**config.mk**
```make
export PLATFORM = asap7
export DESIGN_NAME = mem_port_arbiter_flat
export DESIGN_NICKNAME = d
export VERILOG_FILES = /design/src/rtl/mem_port_arbiter_if.sv /design/src/rtl/mem_port_arbiter.sv /design/src/flat_wrapper.sv
export SDC_FILE = /design/constraint.sdc
export NUM_CORES = 1
export LEC_CHECK = 0
export BUFFER_PORTS_ARGS = -buffer_cell BUFx3_ASAP7_75t_R
export CAP_MARGIN = 10
export CORE_MARGIN = 0.75
export CORE_UTILIZATION = 23
export CORNER = BC
export DETAILED_ROUTE_END_ITERATION = 10
export PLACE_DENSITY = 0.5
export SETUP_SLACK_MARGIN = 10.0
export SYNTH_ARGS = -nofsm -noshare
export SYNTH_HDL_FRONTEND = slang
export SYNTH_SLANG_ARGS = --single-unit
export TNS_END_PERCENT = 10
```
**constraint.sdc**
```tcl
# times in ps, capacitances in fF
create_clock -name clk -period 630 [get_ports clk]
set_clock_uncertainty 20 [all_clocks]
set_input_delay 0 -clock clk [delete_from_list [all_inputs] [get_ports clk]]
set_output_delay 0 -clock clk [all_outputs]
set_load 2 [all_outputs]
```
**src/rtl/mem_port_arbiter_if.sv**
```systemverilog
// Bundle of the fetch, LSU and byte-memory signals around mem_port_arbiter.
// Latency: none, wires only.
// Backpressure: req/ack handshakes toward the core, mem_ready stalls toward memory.
// Ports: if_* fetch port, ls_* load/store port, rdata shared read data,
//        mem_* byte-wide external memory port.
// Modports: slave = the arbiter, master = core/memory environment.
interface mem_port_arbiter_if #(
  parameter int ADDR_W = 24
);
  logic              if_req;
  logic [ADDR_W-1:0] if_addr;
  logic              if_ack;
  logic              if_err;

  logic              ls_req;
  logic              ls_we;
  logic [1:0]        ls_size;
  logic [ADDR_W-1:0] ls_addr;
  logic [31:0]       ls_wdata;
  logic              ls_ack;
  logic              ls_err;

  logic [31:0]       rdata;

  logic              mem_req;
  logic              mem_we;
  logic [ADDR_W-1:0] mem_addr;
  logic [7:0]        mem_wdata;
  logic              mem_ready;
  logic [7:0]        mem_rdata;

  modport slave (
    input  if_req, if_addr,
    input  ls_req, ls_we, ls_size, ls_addr, ls_wdata,
    input  mem_ready, mem_rdata,
    output if_ack, if_err, ls_ack, ls_err, rdata,
    output mem_req, mem_we, mem_addr, mem_wdata
  );

  modport master (
    output if_req, if_addr,
    output ls_req, ls_we, ls_size, ls_addr, ls_wdata,
    output mem_ready, mem_rdata,
    input  if_ack, if_err, ls_ack, ls_err, rdata,
    input  mem_req, mem_we, mem_addr, mem_wdata
  );
endinterface

```
**src/rtl/mem_port_arbiter.sv**
```systemverilog
// Shares one byte-wide memory port between fetch and LSU, LSU priority with fetch anti-starvation.
// Latency: with mem_ready tied high, ack 2/3/5 cycles after req for byte/half/word.
// Backpressure: mem_ready low holds the current byte; requesters wait for their ack pulse.
// Ports: clk, rst_n (async active-low), bus (mem_port_arbiter_if.slave).
// Optional: define MEM_TIMEOUT_EN to abort a byte that waits TIMEOUT_CYCLES
//           cycles without mem_ready (ack with err=1, rdata=0).
module mem_port_arbiter #(
  parameter int ADDR_W         = 24,
  parameter int MAX_STREAK     = 2,
  parameter int TIMEOUT_CYCLES = 255
) (
  input logic            clk,
  input logic            rst_n,
  mem_port_arbiter_if.slave bus
);

  localparam int STREAK_W = $clog2(MAX_STREAK + 1);

  typedef enum logic [1:0] {IDLE, XFER, DONE} state_t;

  state_t              state;
  logic                grant_ls;   // 1: current transaction belongs to the LSU
  logic                cur_we;
  logic [ADDR_W-1:0]   base_addr;
  logic [31:0]         cur_wdata;
  logic [1:0]          byte_idx;
  logic [1:0]          last_idx;   // index of the final byte: 0, 1 or 3
  logic [STREAK_W-1:0] streak;

  logic                if_ack_q, ls_ack_q, if_err_q, ls_err_q;
  logic [31:0]         rdata_q;
  logic                mem_req_q, mem_we_q;
  logic [ADDR_W-1:0]   mem_addr_q;
  logic [7:0]          mem_wdata_q;

  logic                streak_full;
  logic                pick_ls;
  logic [1:0]          ls_last_idx;
  logic [1:0]          next_idx;
  logic [ADDR_W-1:0]   next_addr;
  logic                tmo_hit;

  assign streak_full = (streak == STREAK_W'(MAX_STREAK));
  // LSU wins unless fetch has been passed over MAX_STREAK times in a row.
  assign pick_ls     = bus.ls_req && !(bus.if_req && streak_full);
  assign ls_last_idx = (bus.ls_size == 2'd0) ? 2'd0 :
                       (bus.ls_size == 2'd1) ? 2'd1 : 2'd3;
  assign next_idx    = byte_idx + 2'd1;
  // Address arithmetic wraps naturally at ADDR_W bits.
  assign next_addr   = base_addr + ADDR_W'(next_idx);

`ifdef MEM_TIMEOUT_EN
  localparam int TMO_W = $clog2(TIMEOUT_CYCLES + 1);
  logic [TMO_W-1:0] tmo_cnt;
  assign tmo_hit = !bus.mem_ready && (tmo_cnt == TMO_W'(TIMEOUT_CYCLES - 1));
`else
  assign tmo_hit = 1'b0;
`endif

  always_ff @(posedge clk or negedge rst_n) begin
    if (!rst_n) begin
      state       <= IDLE;
      grant_ls    <= 1'b0;
      cur_we      <= 1'b0;
      base_addr   <= '0;
      cur_wdata   <= '0;
      byte_idx    <= '0;
      last_idx    <= '0;
      streak      <= '0;
      if_ack_q    <= 1'b0;
      ls_ack_q    <= 1'b0;
      if_err_q    <= 1'b0;
      ls_err_q    <= 1'b0;
      rdata_q     <= '0;
      mem_req_q   <= 1'b0;
      mem_we_q    <= 1'b0;
      mem_addr_q  <= '0;
      mem_wdata_q <= '0;
`ifdef MEM_TIMEOUT_EN
      tmo_cnt     <= '0;
`endif
    end else begin
      case (state)
        IDLE: begin
          if (bus.if_req || bus.ls_req) begin
            state     <= XFER;
            byte_idx  <= '0;
            rdata_q   <= '0;
            mem_req_q <= 1'b1;
`ifdef MEM_TIMEOUT_EN
            tmo_cnt   <= '0;
`endif
            if (pick_ls) begin
              grant_ls    <= 1'b1;
              base_addr   <= bus.ls_addr;
              cur_we      <= bus.ls_we;
              cur_wdata   <= bus.ls_wdata;
              last_idx    <= ls_last_idx;
              mem_addr_q  <= bus.ls_addr;
              mem_we_q    <= bus.ls_we;
              mem_wdata_q <= bus.ls_wdata[7:0];
              // Only grants made over a waiting fetch count toward the streak.
              if (bus.if_req && !streak_full) begin
                streak <= streak + STREAK_W'(1);
              end
            end else begin
              grant_ls    <= 1'b0;
              base_addr   <= bus.if_addr;
              cur_we      <= 1'b0;
              cur_wdata   <= '0;
              last_idx    <= 2'd3;
              mem_addr_q  <= bus.if_addr;
              mem_we_q    <= 1'b0;
              mem_wdata_q <= '0;
              streak      <= '0;
            end
          end
        end

        XFER: begin
          if (bus.mem_ready) begin
            if (!cur_we) begin
              rdata_q[8*byte_idx +: 8] <= bus.mem_rdata;
            end
            if (byte_idx == last_idx) begin
              state       <= DONE;
              mem_req_q   <= 1'b0;
              mem_we_q    <= 1'b0;
              mem_wdata_q <= '0;
              if_ack_q    <= !grant_ls;
              ls_ack_q    <= grant_ls;
            end else begin
              // mem_req stays high; the next byte goes out on the following cycle.
              byte_idx    <= next_idx;
              mem_addr_q  <= next_addr;
              mem_wdata_q <= cur_wdata[8*next_idx +: 8];
`ifdef MEM_TIMEOUT_EN
              tmo_cnt     <= '0;
`endif
            end
          end else if (tmo_hit) begin
            // Abandon the remaining bytes; partial read data is discarded.
            state       <= DONE;
            mem_req_q   <= 1'b0;
            mem_we_q    <= 1'b0;
            mem_wdata_q <= '0;
            rdata_q     <= '0;
            if_ack_q    <= !grant_ls;
            ls_ack_q    <= grant_ls;
            if_err_q    <= !grant_ls;
            ls_err_q    <= grant_ls;
          end else begin
`ifdef MEM_TIMEOUT_EN
            tmo_cnt <= tmo_cnt + TMO_W'(1);
`endif
          end
        end

        DONE: begin
          state    <= IDLE;
          if_ack_q <= 1'b0;
          ls_ack_q <= 1'b0;
          if_err_q <= 1'b0;
          ls_err_q <= 1'b0;
        end

        default: state <= IDLE;
      endcase
    end
  end

  assign bus.if_ack    = if_ack_q;
  assign bus.ls_ack    = ls_ack_q;
  assign bus.rdata     = rdata_q;
  assign bus.mem_req   = mem_req_q;
  assign bus.mem_we    = mem_we_q;
  assign bus.mem_addr  = mem_addr_q;
  assign bus.mem_wdata = mem_wdata_q;
`ifdef MEM_TIMEOUT_EN
  assign bus.if_err    = if_err_q;
  assign bus.ls_err    = ls_err_q;
`else
  assign bus.if_err    = 1'b0;
  assign bus.ls_err    = 1'b0;
`endif

endmodule

```
**src/flat_wrapper.sv**
```systemverilog
// flat-port wrapper written by rule: the top's interface ports become plain ports
module mem_port_arbiter_flat 
#(
  parameter int ADDR_W         = 24,
  parameter int MAX_STREAK     = 2,
  parameter int TIMEOUT_CYCLES = 255
)
  (clk, rst_n, bus_if_req, bus_if_addr, bus_ls_req, bus_ls_we, bus_ls_size, bus_ls_addr, bus_ls_wdata, bus_mem_ready, bus_mem_rdata, bus_if_ack, bus_if_err, bus_ls_ack, bus_ls_err, bus_rdata, bus_mem_req, bus_mem_we, bus_mem_addr, bus_mem_wdata);
  mem_port_arbiter_if #(.ADDR_W(ADDR_W)) bus_i ();
  input logic clk;
  input logic rst_n;
  input wire logic [$bits(bus_i.if_req)-1:0] bus_if_req;
  input wire logic [$bits(bus_i.if_addr)-1:0] bus_if_addr;
  input wire logic [$bits(bus_i.ls_req)-1:0] bus_ls_req;
  input wire logic [$bits(bus_i.ls_we)-1:0] bus_ls_we;
  input wire logic [$bits(bus_i.ls_size)-1:0] bus_ls_size;
  input wire logic [$bits(bus_i.ls_addr)-1:0] bus_ls_addr;
  input wire logic [$bits(bus_i.ls_wdata)-1:0] bus_ls_wdata;
  input wire logic [$bits(bus_i.mem_ready)-1:0] bus_mem_ready;
  input wire logic [$bits(bus_i.mem_rdata)-1:0] bus_mem_rdata;
  output wire logic [$bits(bus_i.if_ack)-1:0] bus_if_ack;
  output wire logic [$bits(bus_i.if_err)-1:0] bus_if_err;
  output wire logic [$bits(bus_i.ls_ack)-1:0] bus_ls_ack;
  output wire logic [$bits(bus_i.ls_err)-1:0] bus_ls_err;
  output wire logic [$bits(bus_i.rdata)-1:0] bus_rdata;
  output wire logic [$bits(bus_i.mem_req)-1:0] bus_mem_req;
  output wire logic [$bits(bus_i.mem_we)-1:0] bus_mem_we;
  output wire logic [$bits(bus_i.mem_addr)-1:0] bus_mem_addr;
  output wire logic [$bits(bus_i.mem_wdata)-1:0] bus_mem_wdata;
  assign bus_i.if_req = bus_if_req;
  assign bus_i.if_addr = bus_if_addr;
  assign bus_i.ls_req = bus_ls_req;
  assign bus_i.ls_we = bus_ls_we;
  assign bus_i.ls_size = bus_ls_size;
  assign bus_i.ls_addr = bus_ls_addr;
  assign bus_i.ls_wdata = bus_ls_wdata;
  assign bus_i.mem_ready = bus_mem_ready;
  assign bus_i.mem_rdata = bus_mem_rdata;
  assign bus_if_ack = bus_i.if_ack;
  assign bus_if_err = bus_i.if_err;
  assign bus_ls_ack = bus_i.ls_ack;
  assign bus_ls_err = bus_i.ls_err;
  assign bus_rdata = bus_i.rdata;
  assign bus_mem_req = bus_i.mem_req;
  assign bus_mem_we = bus_i.mem_we;
  assign bus_mem_addr = bus_i.mem_addr;
  assign bus_mem_wdata = bus_i.mem_wdata;
  mem_port_arbiter #(.ADDR_W(ADDR_W), .MAX_STREAK(MAX_STREAK), .TIMEOUT_CYCLES(TIMEOUT_CYCLES)) u_core (.clk(clk), .rst_n(rst_n), .bus(bus_i));
endmodule
```
; After elaboration in Yosys (flattened, before gate mapping)
; Index checks and enable logic that the tools add are counted.
[classes]
add_sub_neg = 4
eq_ne = 11
shifts = 3
mux = 43
n_reduce_logical = 19
[ops]
columns = op, n
row1 = $mux W32, 4
row2 = $mux W24, 4
row3 = $pmux W32 S2, 1
row4 = $pmux W24 S2, 1
row5 = $neg A5 Y34, 1
row6 = $shift A8 B34 Y32 const A, 1
row7 = $shiftx A8 B34 Y32, 1
row8 = $bwmux W32, 1
row9 = $mux W8, 4
row10 = $shiftx A32 B6 Y8, 1
row11 = $add A24 B2 Y24, 1
row12 = $mux W2, 11
row13 = $pmux W8 S2, 1
row14 = $reduce_and A3 Y1, 4
row15 = $reduce_and A4 Y1, 3
row16 = $mux W1, 10
row17 = $ne A2 B2 Y1 const B, 4
row18 = $pmux W1 S2, 4
row19 = $pmux W2 S2, 2
row20 = $add A2 B1 Y2 const B, 2
row21 = $eq A2 B1 Y1 const B, 2
row22 = $eq A2 B2 Y1 const B, 2
row23 = $logic_not A2 Y1, 2
row24 = $ne A2 B1 Y1 const B, 2
row25 = other kinds (6), 11
[totals]
reg_bits = 134
input_bits = 96
out_inout_bits = 70
wordCells = 95

; Logic depth before layout (Yosys ltp)
; Gate-level depths: netlist of the first run.
[logic_depth]
ltp_word = 7
depth_mapped = 13

; Worst setup path before layout of the first run
; Ideal clock, no wire load.
[synth_timing]
kind = reg2reg
start = reg u_core.byte_idx[0]
end = reg u_core.mem_addr_q[21], in the netlist u_core.bus.mem_addr[21]
setup_time_ps = 14.9
arrival_time_ps = 334.1
required_ps = 595.1
path_slack_ps = 261.1
path_stages_with_launch = 14
synth_period_minus_slack_ps = 368.9
cell_sequence = DFFASRHQNx1 > BUFx2 > BUFx2 > INVx1 > AND2x2 > BUFx2 > NOR2x1 > FAx1 > INVx1 > OR5x1 > BUFx3 > OR5x1 > XOR2x2 > OA222x2
[synth_between]
elab_chain_len = 5
elab_cells_between_ends = 8
[synth_lines]
columns = item, line
row1 = "start, declared", mem_port_arbiter.sv:26  ; logic [1:0] byte_idx;
row2 = "start signal, assigned", mem_port_arbiter.sv:134  ; byte_idx <= next_idx;
row3 = $add A2 B1 Y2, mem_port_arbiter.sv:48  ; assign next_idx = byte_idx + 2'd1;
row4 = $add A24 B2 Y24, mem_port_arbiter.sv:50  ; assign next_addr = base_addr + ADDR_W'(next_idx);
row5 = $mux W24, mem_port_arbiter.sv:125  ; if (byte_idx == last_idx) begin
row6 = $mux W24, mem_port_arbiter.sv:121  ; if (bus.mem_ready) begin
row7 = $pmux W24 S2, mem_port_arbiter.sv:83  ; case (state)
row8 = "end signal, assigned", mem_port_arbiter.sv:99  ; mem_addr_q <= bus.ls_addr;
row9 = "end signal, assigned", mem_port_arbiter.sv:112  ; mem_addr_q <= bus.if_addr;
row10 = "end signal, assigned", mem_port_arbiter.sv:135  ; mem_addr_q <= next_addr;
row11 = "end, declared", mem_port_arbiter.sv:33  ; logic [ADDR_W-1:0] mem_addr_q;
; Parallel ways exist; a longest one is shown, timed or not. The select of a mux whose other input is x is not followed.
; A chain may end at the register's enable or synchronous reset.

; Worst setup path after layout of the first run
[layout_timing]
start = reg u_core.byte_idx[1]
end = reg u_core.mem_addr_q[23], in the netlist u_core.bus.mem_addr[23]
; Same word-level chain as after synthesis.

==> metrics, run 1 <==
H-tree Lvls 4; Mapped Area around 100 µm²; largest net degree at the start of global routing around 120; TritonCTS clock tree built; HP Class in2reg; worst-path cell chain INVx1, AND2x2, NOR2x1, FAx1, INVx1, OR5x1, OR5x1, XOR2x2, OA222x2; Mapped Cells approximately 730; Setup Viol. Count Final 0; clock slew at reported path FFs about 9.9 ps; count leader, synth DFFASRHQNx1; Fmax achieved approximately 2.2 GHz; top cells by count, synth DFFASRHQNx1, INVx1, AO21x1, OA21x2, BUFx2; DIE AREA roughly 520 µm²; First-pass DRT Iterations 4; RSZ-0062 raised after global routing false; worst reg-to-reg path cell count 9; drt first-iter violations around 230; Max FO, Critical Path 20; Die Ht 22.8 µm; die outline width between 20 and 25 µm; # nets final around 1.5k; RePlAce Congestion roughly 0.54; reg2reg end u_core.bus.mem_addr[23]; Crit-path slowest cell OR5x1; CTS resizes 0; buffer and inverter count on the worst path 2; CTS sink count 134; antenna viol nets, final 0; Hold WS ~1.6 ps; CTS Buf Count 17; Slew @ Worst Pin approximately 230 ps; first-pass GRT wire length 4710 µm; total I/O pin count around 170; port buffer count around 160; Synth area leaders DFFASRHQNx1, AO21x1, OA21x2, INVx1, AO32x1; Yosys top cell by area DFFASRHQNx1; Critical Path RT 653 ps; share of cells above drive strength 1 0.549; clock root buffer BUFx8; Setup TNS 0 ps; crit path time final between 400 and 500 ps; Largest delay share family, worst path simple AND/OR/NAND/NOR gates; prevailing post-synth register cell DFFASRHQNx1; Max transition margin 0.294; reg2reg start u_core.byte_idx[1]; Hold Crit Depth 7; share of flip-flops with an asynchronous set or reset 1.00; Starting Density 0.234; Worst Setup Path Type reg2reg; Hold Path Sink u_core.bus.mem_addr[12]; area delta synth->final 58.4%; area of the core around 450 µm²; Hold Fails Final Rpt 0; part of the Yosys area used for sequential elements 0.485; hold wc startpoint bus_if_addr[12]; HPWL Detailed between 2000 and 2500 µm; Cell Pwr Density approximately 13000 nW/µm²; Yosys top cell area share 0.485; FF+latch count, synth approximately 130; Skew-Pair Late Insertion Delay about 60 ps; Netlist cell types 33; Pleak approximately 86 nW; syn_area_per_cell 0.144 µm²; via-per-instance ratio approximately 6.2; Clock Tree Buf Depth 2; gr ovfl total 0; drc violations 0; post-CTS setup buffer count 0; vias in the first global route around 8.7k; final period utilization 0.707; CP Data Arrival Time 468 ps; worst vdd ir between 3000 and 4000 µV; final antenna diode count 0; outcome completed; GRT Total Usage 0.0716; Final Max Tran Viols 0; Critical Path Sink Type register; Total Wirelength around 3200 µm; R2R Setup Slk between 150 and 200 ps; Worst Setup Start Kind register; slowest cell delay on critical path between 80 and 90 ps; FP Rows 78; Max Cap Violations 0; drt wl/cell between 1.5 and 2 µm; via count between 10k and 15k; Yosys warnings 1
[where the power goes]
| group | internal (W) | switching [W] |
|---|---|---|
| sequential | 0.000513 | 0.000105 |
| combinational | 0.000615 | 0.000514 |
| clock | 0.000297 | 0.000153 |
| total | 0.00142 | 0.000772 |
[worst max-delay path by stage]
stage | endpoint | start | cells after the start
floorplan | u_core.bus.mem_addr[21] | u_core.byte_idx[0] | 13
global placement | u_core.bus.mem_addr[23] | u_core.byte_idx[1] | 9
detailed placement | u_core.bus.mem_addr[23] | u_core.byte_idx[1] | 9
CTS | u_core.bus.mem_addr[23] | u_core.byte_idx[1] | 9
global route | u_core.bus.mem_addr[23] | u_core.byte_idx[1] | 9
finish | u_core.bus.mem_addr[23] | u_core.byte_idx[1] | 9
[flip-flops by register name, summed over array words and instances (netlist names)]
| signal | flops |
|---|---|
| u_core.bus.mem_we | 1 |
| u_core.bus.mem_wdata | 8 |
| u_core.bus.rdata | 32 |
| u_core.last_idx | 2 |
| u_core.bus.if_ack | 1 |
| u_core.cur_wdata | 32 |
| u_core.base_addr | 24 |
| u_core.streak | 2 |
| u_core.byte_idx | 2 |
| u_core.bus.mem_req | 1 |
| u_core.bus.ls_ack | 1 |
| u_core.state | 2 |
| u_core.bus.mem_addr | 24 |
| u_core.grant_ls | 1 |
| u_core.cur_we | 1 |
[stage by stage]
| step | util | area [µm²] | worst slack, ps | power, W | std cells |
|---|---|---|---|---|---|
| 5_1_grt | 0.370 | 166 | 171 | 0.00228 | 1618 |
| 2_1_floorplan | - | 111 | 261 | 0.00138 | 863 |
| 4_1_cts | 0.334 | 150 | 192 | 0.00213 | 1397 |
| 3_3_place_gp | 0.280 | 126 | 199 | 0.00159 | 1130 |
| 3_5_place_dp | 0.280 | 126 | 194 | 0.00159 | 1130 |
| 6_report | 0.370 | 166 | 185 | 0.00220 | 1618 |
[placed cells by master (no fill, tap or decap), types with 12 or more instances in the layout]
cell type,instances
INVx1,118
OR2x2,15
OAI21x1,12
AND2x2,18
OA21x2,52
NAND2x1,45
BUFx2,460
OR3x1,21
DFFASRHQNx1,134
OA211x2,29
TIEHIx1,134
AO22x1,25
BUFx3,164
AO21x1,65
AO32x1,40
AND3x1,20
NOR2x1,15
BUFx16f,16
[logic make-up (layout without fill, tap and decap cells)]
kind of cell | Yosys count | in the layout | synth area share
AOI/OAI and AO/OA | 248 | 248 | 0.265
buffers and inverters | 173 | 772 | 0.0891
and+or+nand+nor | 156 | 156 | 0.135
DFF | 134 | 134 | 0.485
xor gates and xnor gates | 15 | 15 | 0.0230
other | 2 | 136 | 0.000836
adders and majority gates | 1 | 1 | 0.00195
[tightest hold or removal path, delay by kind of cell]
kind	cells	cell delay, ps
buffers and inverters	4	47
AO/OA/AOI/OAI	3	45
[metal layers]
| metal | GRT usage | share of wire | wire length [µm] | vias up |
|---|---|---|---|---|
| M1 | - | - | - | 3838 |
| M4 | 0.0182 | 0.066 | 211 | 109 |
| M2 | 0.164 | 0.40 | 1290 | 5569 |
| M5 | 0.0219 | 0.029 | 94 | 0 |
| M7 | 0 | 0 | 0 | - |
| M6 | 0 | 0 | 0 | 0 |
| M3 | 0.145 | 0.50 | 1620 | 531 |
[area by class of cell]
type | instances | area, µm²
Inverter | 118 | 5.16
Multi-Input combinational cell | 420 | 44.5
Clock buffer | 26 | 6.59
Clock inverter | 6 | 0.467
Sequential cell | 134 | 50.8
Timing Repair Buffer | 622 | 47.9
Tie cell | 136 | 5.95
Tap cell | 156 | 4.55
Fill cell | 2282 | 282
[what timing repair did]
action | 4_1_cts | 5_1_grt
hold buffers | 235 | 221
endpoints found under the hold margin | 265 | 80
setup endpoints to repair | 0 | 0
(Power assumes the default switching activity.)
==> run 2: changes to the inputs <==
- ABC_AREA: default -> 1
- clock period: 630 -> 410 ps (I/O delays scaled with it)
==> metrics, run 2 <==
outcome complete, but fails checks; failing checks hold timing; slowest cell delay on critical path 71 ps (-12 ps); Pleak 92.6 nW (+7.8%); RePlAce Congestion 0.544 (+0.80%); prevailing post-synth register cell DFFASRHQNx1; drc violations 0 (unchanged); die outline width 24.1 µm (+5.5%); via-per-instance ratio 5.80 (-6.6%); R2R Setup Slk 63 ps (-122 ps); Starting Density 0.232 (-0.00169); RSZ-0062 raised after global routing false; port buffer count 163 (unchanged); FF+latch count, synth 134 (unchanged); share of flip-flops with an asynchronous set or reset 1.00 (unchanged); # nets final 1744 (+13%); Setup Viol. Count Final 0 (unchanged); dpl ws 82.4 ps (-111 ps); Mapped Cells 859 (+18%); DIE AREA 580 µm² (+11%); reg2reg start u_core.state[1]; Setup TNS 0 ps (unchanged); Max Cap Violations 0 (unchanged); Max transition margin 0.166 (-0.128); drt first-iter violations 229 (+0.44%); Critical Path RT 444 ps (-209 ps); top cells by count, synth INVx1, DFFASRHQNx1, NOR2x1, OAI21x1, NAND2x1; setup slack after layout 63.0 ps (-122 ps); CTS Buf Count 17 (unchanged); Crit-path slowest cell DFFASRHQNx1; Die Ht 24.1 µm (+5.5%); Total Wirelength 3360 µm (+4.2%); part of the Yosys area used for sequential elements 0.433 (-0.0523); worst vdd ir 5580 µV (+55%); clock slew at reported path FFs 10 ps (about the same); area of the core 506 µm² (+13%); share of cells above drive strength 1 0.458 (-0.0905); First-pass DRT Iterations 4 (unchanged); GRT Total Usage 0.0678 (-0.00376); total I/O pin count 166 (unchanged); clock root buffer BUFx8; worst-path cell chain NAND2x1, NOR2x2, NOR2x2, INVx3, OA21x2, BUFx3, NAND3x1, BUFx2, OAI21x1; H-tree Lvls 4 (unchanged); Mapped Area 117 µm² (+12%); syn_area_per_cell 0.137 µm² (-4.9%); Slew @ Worst Pin 267 ps (+41.0 ps); Fmax achieved 2.88 GHz (+28%); Hold Fails Final Rpt 1 (+1); Worst Setup Start Kind register; hold wc startpoint bus_mem_ready; count leader, synth INVx1; antenna viol nets, final 0 (unchanged); drt wl/cell 1.84 µm (-7.6%); area delta synth->final 56.9%; via count 10.6k (+5.4%); Synth area leaders DFFASRHQNx1, OAI21x1, NOR2x1, NAND3x1, INVx1; CTS resizes 0 (unchanged); final antenna diode count 0 (unchanged); Clock Tree Buf Depth 2 (unchanged); vias in the first global route 9042 (+4.2%); Hold WS -1.12 ps (-2.73 ps); gr ovfl total 0 (unchanged); TritonCTS clock tree built; crit path time final 347 ps (-98.2 ps); Post-CTS Hold Buffers 264 (+12%); HPWL Detailed 2150 µm (+4.6%); Post-DP Area 139 µm² (+11%); Yosys top cell by area DFFASRHQNx1; Max FO, Critical Path 21 (+5.0%); commonest non-fill, non-tap cells in the layout BUFx2, BUFx3, INVx1, DFFASRHQNx1, TIEHIx1; Skew-Pair Late Insertion Delay 61 ps (about the same); final total power 0.00378 W (+72%); post-CTS setup buffer count 0 (unchanged); Worst Setup Path Type reg2reg; CTS sink count 134 (unchanged); Netlist cell types 35 (+6.1%); final period utilization 0.846 (+0.140); Critical Path Source u_core.state[1]; commonest non-fill, non-tap cell in the layout BUFx2; HP Class in2reg; first-pass GRT wire length 4860 µm (+3.2%); Top cell by count, worst path NOR2x2; Yosys top cell area share 0.433 (-0.0523); FP Rows 83 (+6.4%); CP Data Arrival Time 381 ps (-87 ps); Cell Pwr Density 20500 nW/µm² (+55%); design area 184 µm² (+11%); Final Max Tran Viols 0 (unchanged); largest net degree at the start of global routing 71 (-38%); Critical Path Sink Type register; Yosys warnings 1 (unchanged)
run 2: cell count changes after synthesis, moves of 32 or more:
cell | before | now
AO32x1 | 40 | 0
AOI21x1 | 0 | 39
INVx1 | 118 | 158
NAND2x1 | 45 | 77
NAND3x1 | 0 | 44
NOR2x1 | 15 | 102
OA21x2 | 52 | 12
OAI21x1 | 12 | 82
run 2: final cells by class:
| cell class | count | area [µm²] |
|---|---|---|
| Multi-Input combinational cell | 512 | 55.2 |
| Clock inverter | 4 | 0.335 |
| Inverter | 162 | 7.19 |
| Tie cell | 136 | 5.95 |
| Clock buffer | 27 | 7.14 |
| Fill cell | 2446 | 322 |
| Sequential cell | 134 | 50.8 |
| Timing Repair Buffer | 684 | 52.6 |
| Tap cell | 166 | 4.84 |
run 2: worst paths after layout:
| kind | endpoint | cells after the start |
|---|---|---|
| worst max-delay path | u_core.bus.rdata[18] | 9 |
| worst min-delay path | u_core.bus.if_ack | 8 |
| worst max register to register | u_core.bus.rdata[18] | 9 |
| worst min register to register | u_core.bus.rdata[31] | 1 |
| max in group asynchronous | u_core.base_addr[13] | 7 |
| min in group asynchronous | u_core.cur_wdata[9] | 8 |
run 2: power by group:
part / switching, W / internal [W] / total [W]
logic: 0.00117 / 0.000919 / 0.00209
registers: 0.000166 / 0.000789 / 0.000955
clock network: 0.000239 / 0.000498 / 0.000737
total: 0.00157 / 0.00221 / 0.00378
run 2: cells by family (layout without fill, tap and decap cells):
| group | Yosys count | after routing | synth area share |
|---|---|---|---|
| simple gates | 278 | 278 | 0.242 |
| compound gates | 225 | 225 | 0.215 |
| buf+inv | 211 | 877 | 0.0962 |
| flops | 134 | 134 | 0.433 |
| xor+xnor | 8 | 8 | 0.0109 |
| other cells | 2 | 136 | 0.000746 |
| fa+ha+maj | 1 | 1 | 0.00174 |
run 2: worst max-delay path: cells and delay by family (launching register included):
family                 cells  cell delay (ps)
AND/OR/NAND/NOR            4               95
AO/OA/AOI/OAI              2               50
flip-flops                 1               71
buffers and inverters      3               89
run 2: through the flow:
stage | hold WS [ps] | std cells | utilization
after global routing | -0.156 | 1825 | 0.364
after global placement | -7.21 | 1284 | 0.276
after detailed placement | -7.15 | 1284 | 0.276
final | -1.12 | 1825 | 0.364
after floorplan | -36.9 | 993 | -
after CTS | -51.5 | 1579 | 0.328
run 2: routing by layer:
| layer | track usage | wire length (µm) |
|---|---|---|
| M7 | 0 | 0 |
| M6 | 0 | 0 |
| M5 | 0.0221 | 90 |
| M4 | 0.0251 | 247 |
| M3 | 0.131 | 1670 |
| M2 | 0.154 | 1350 |
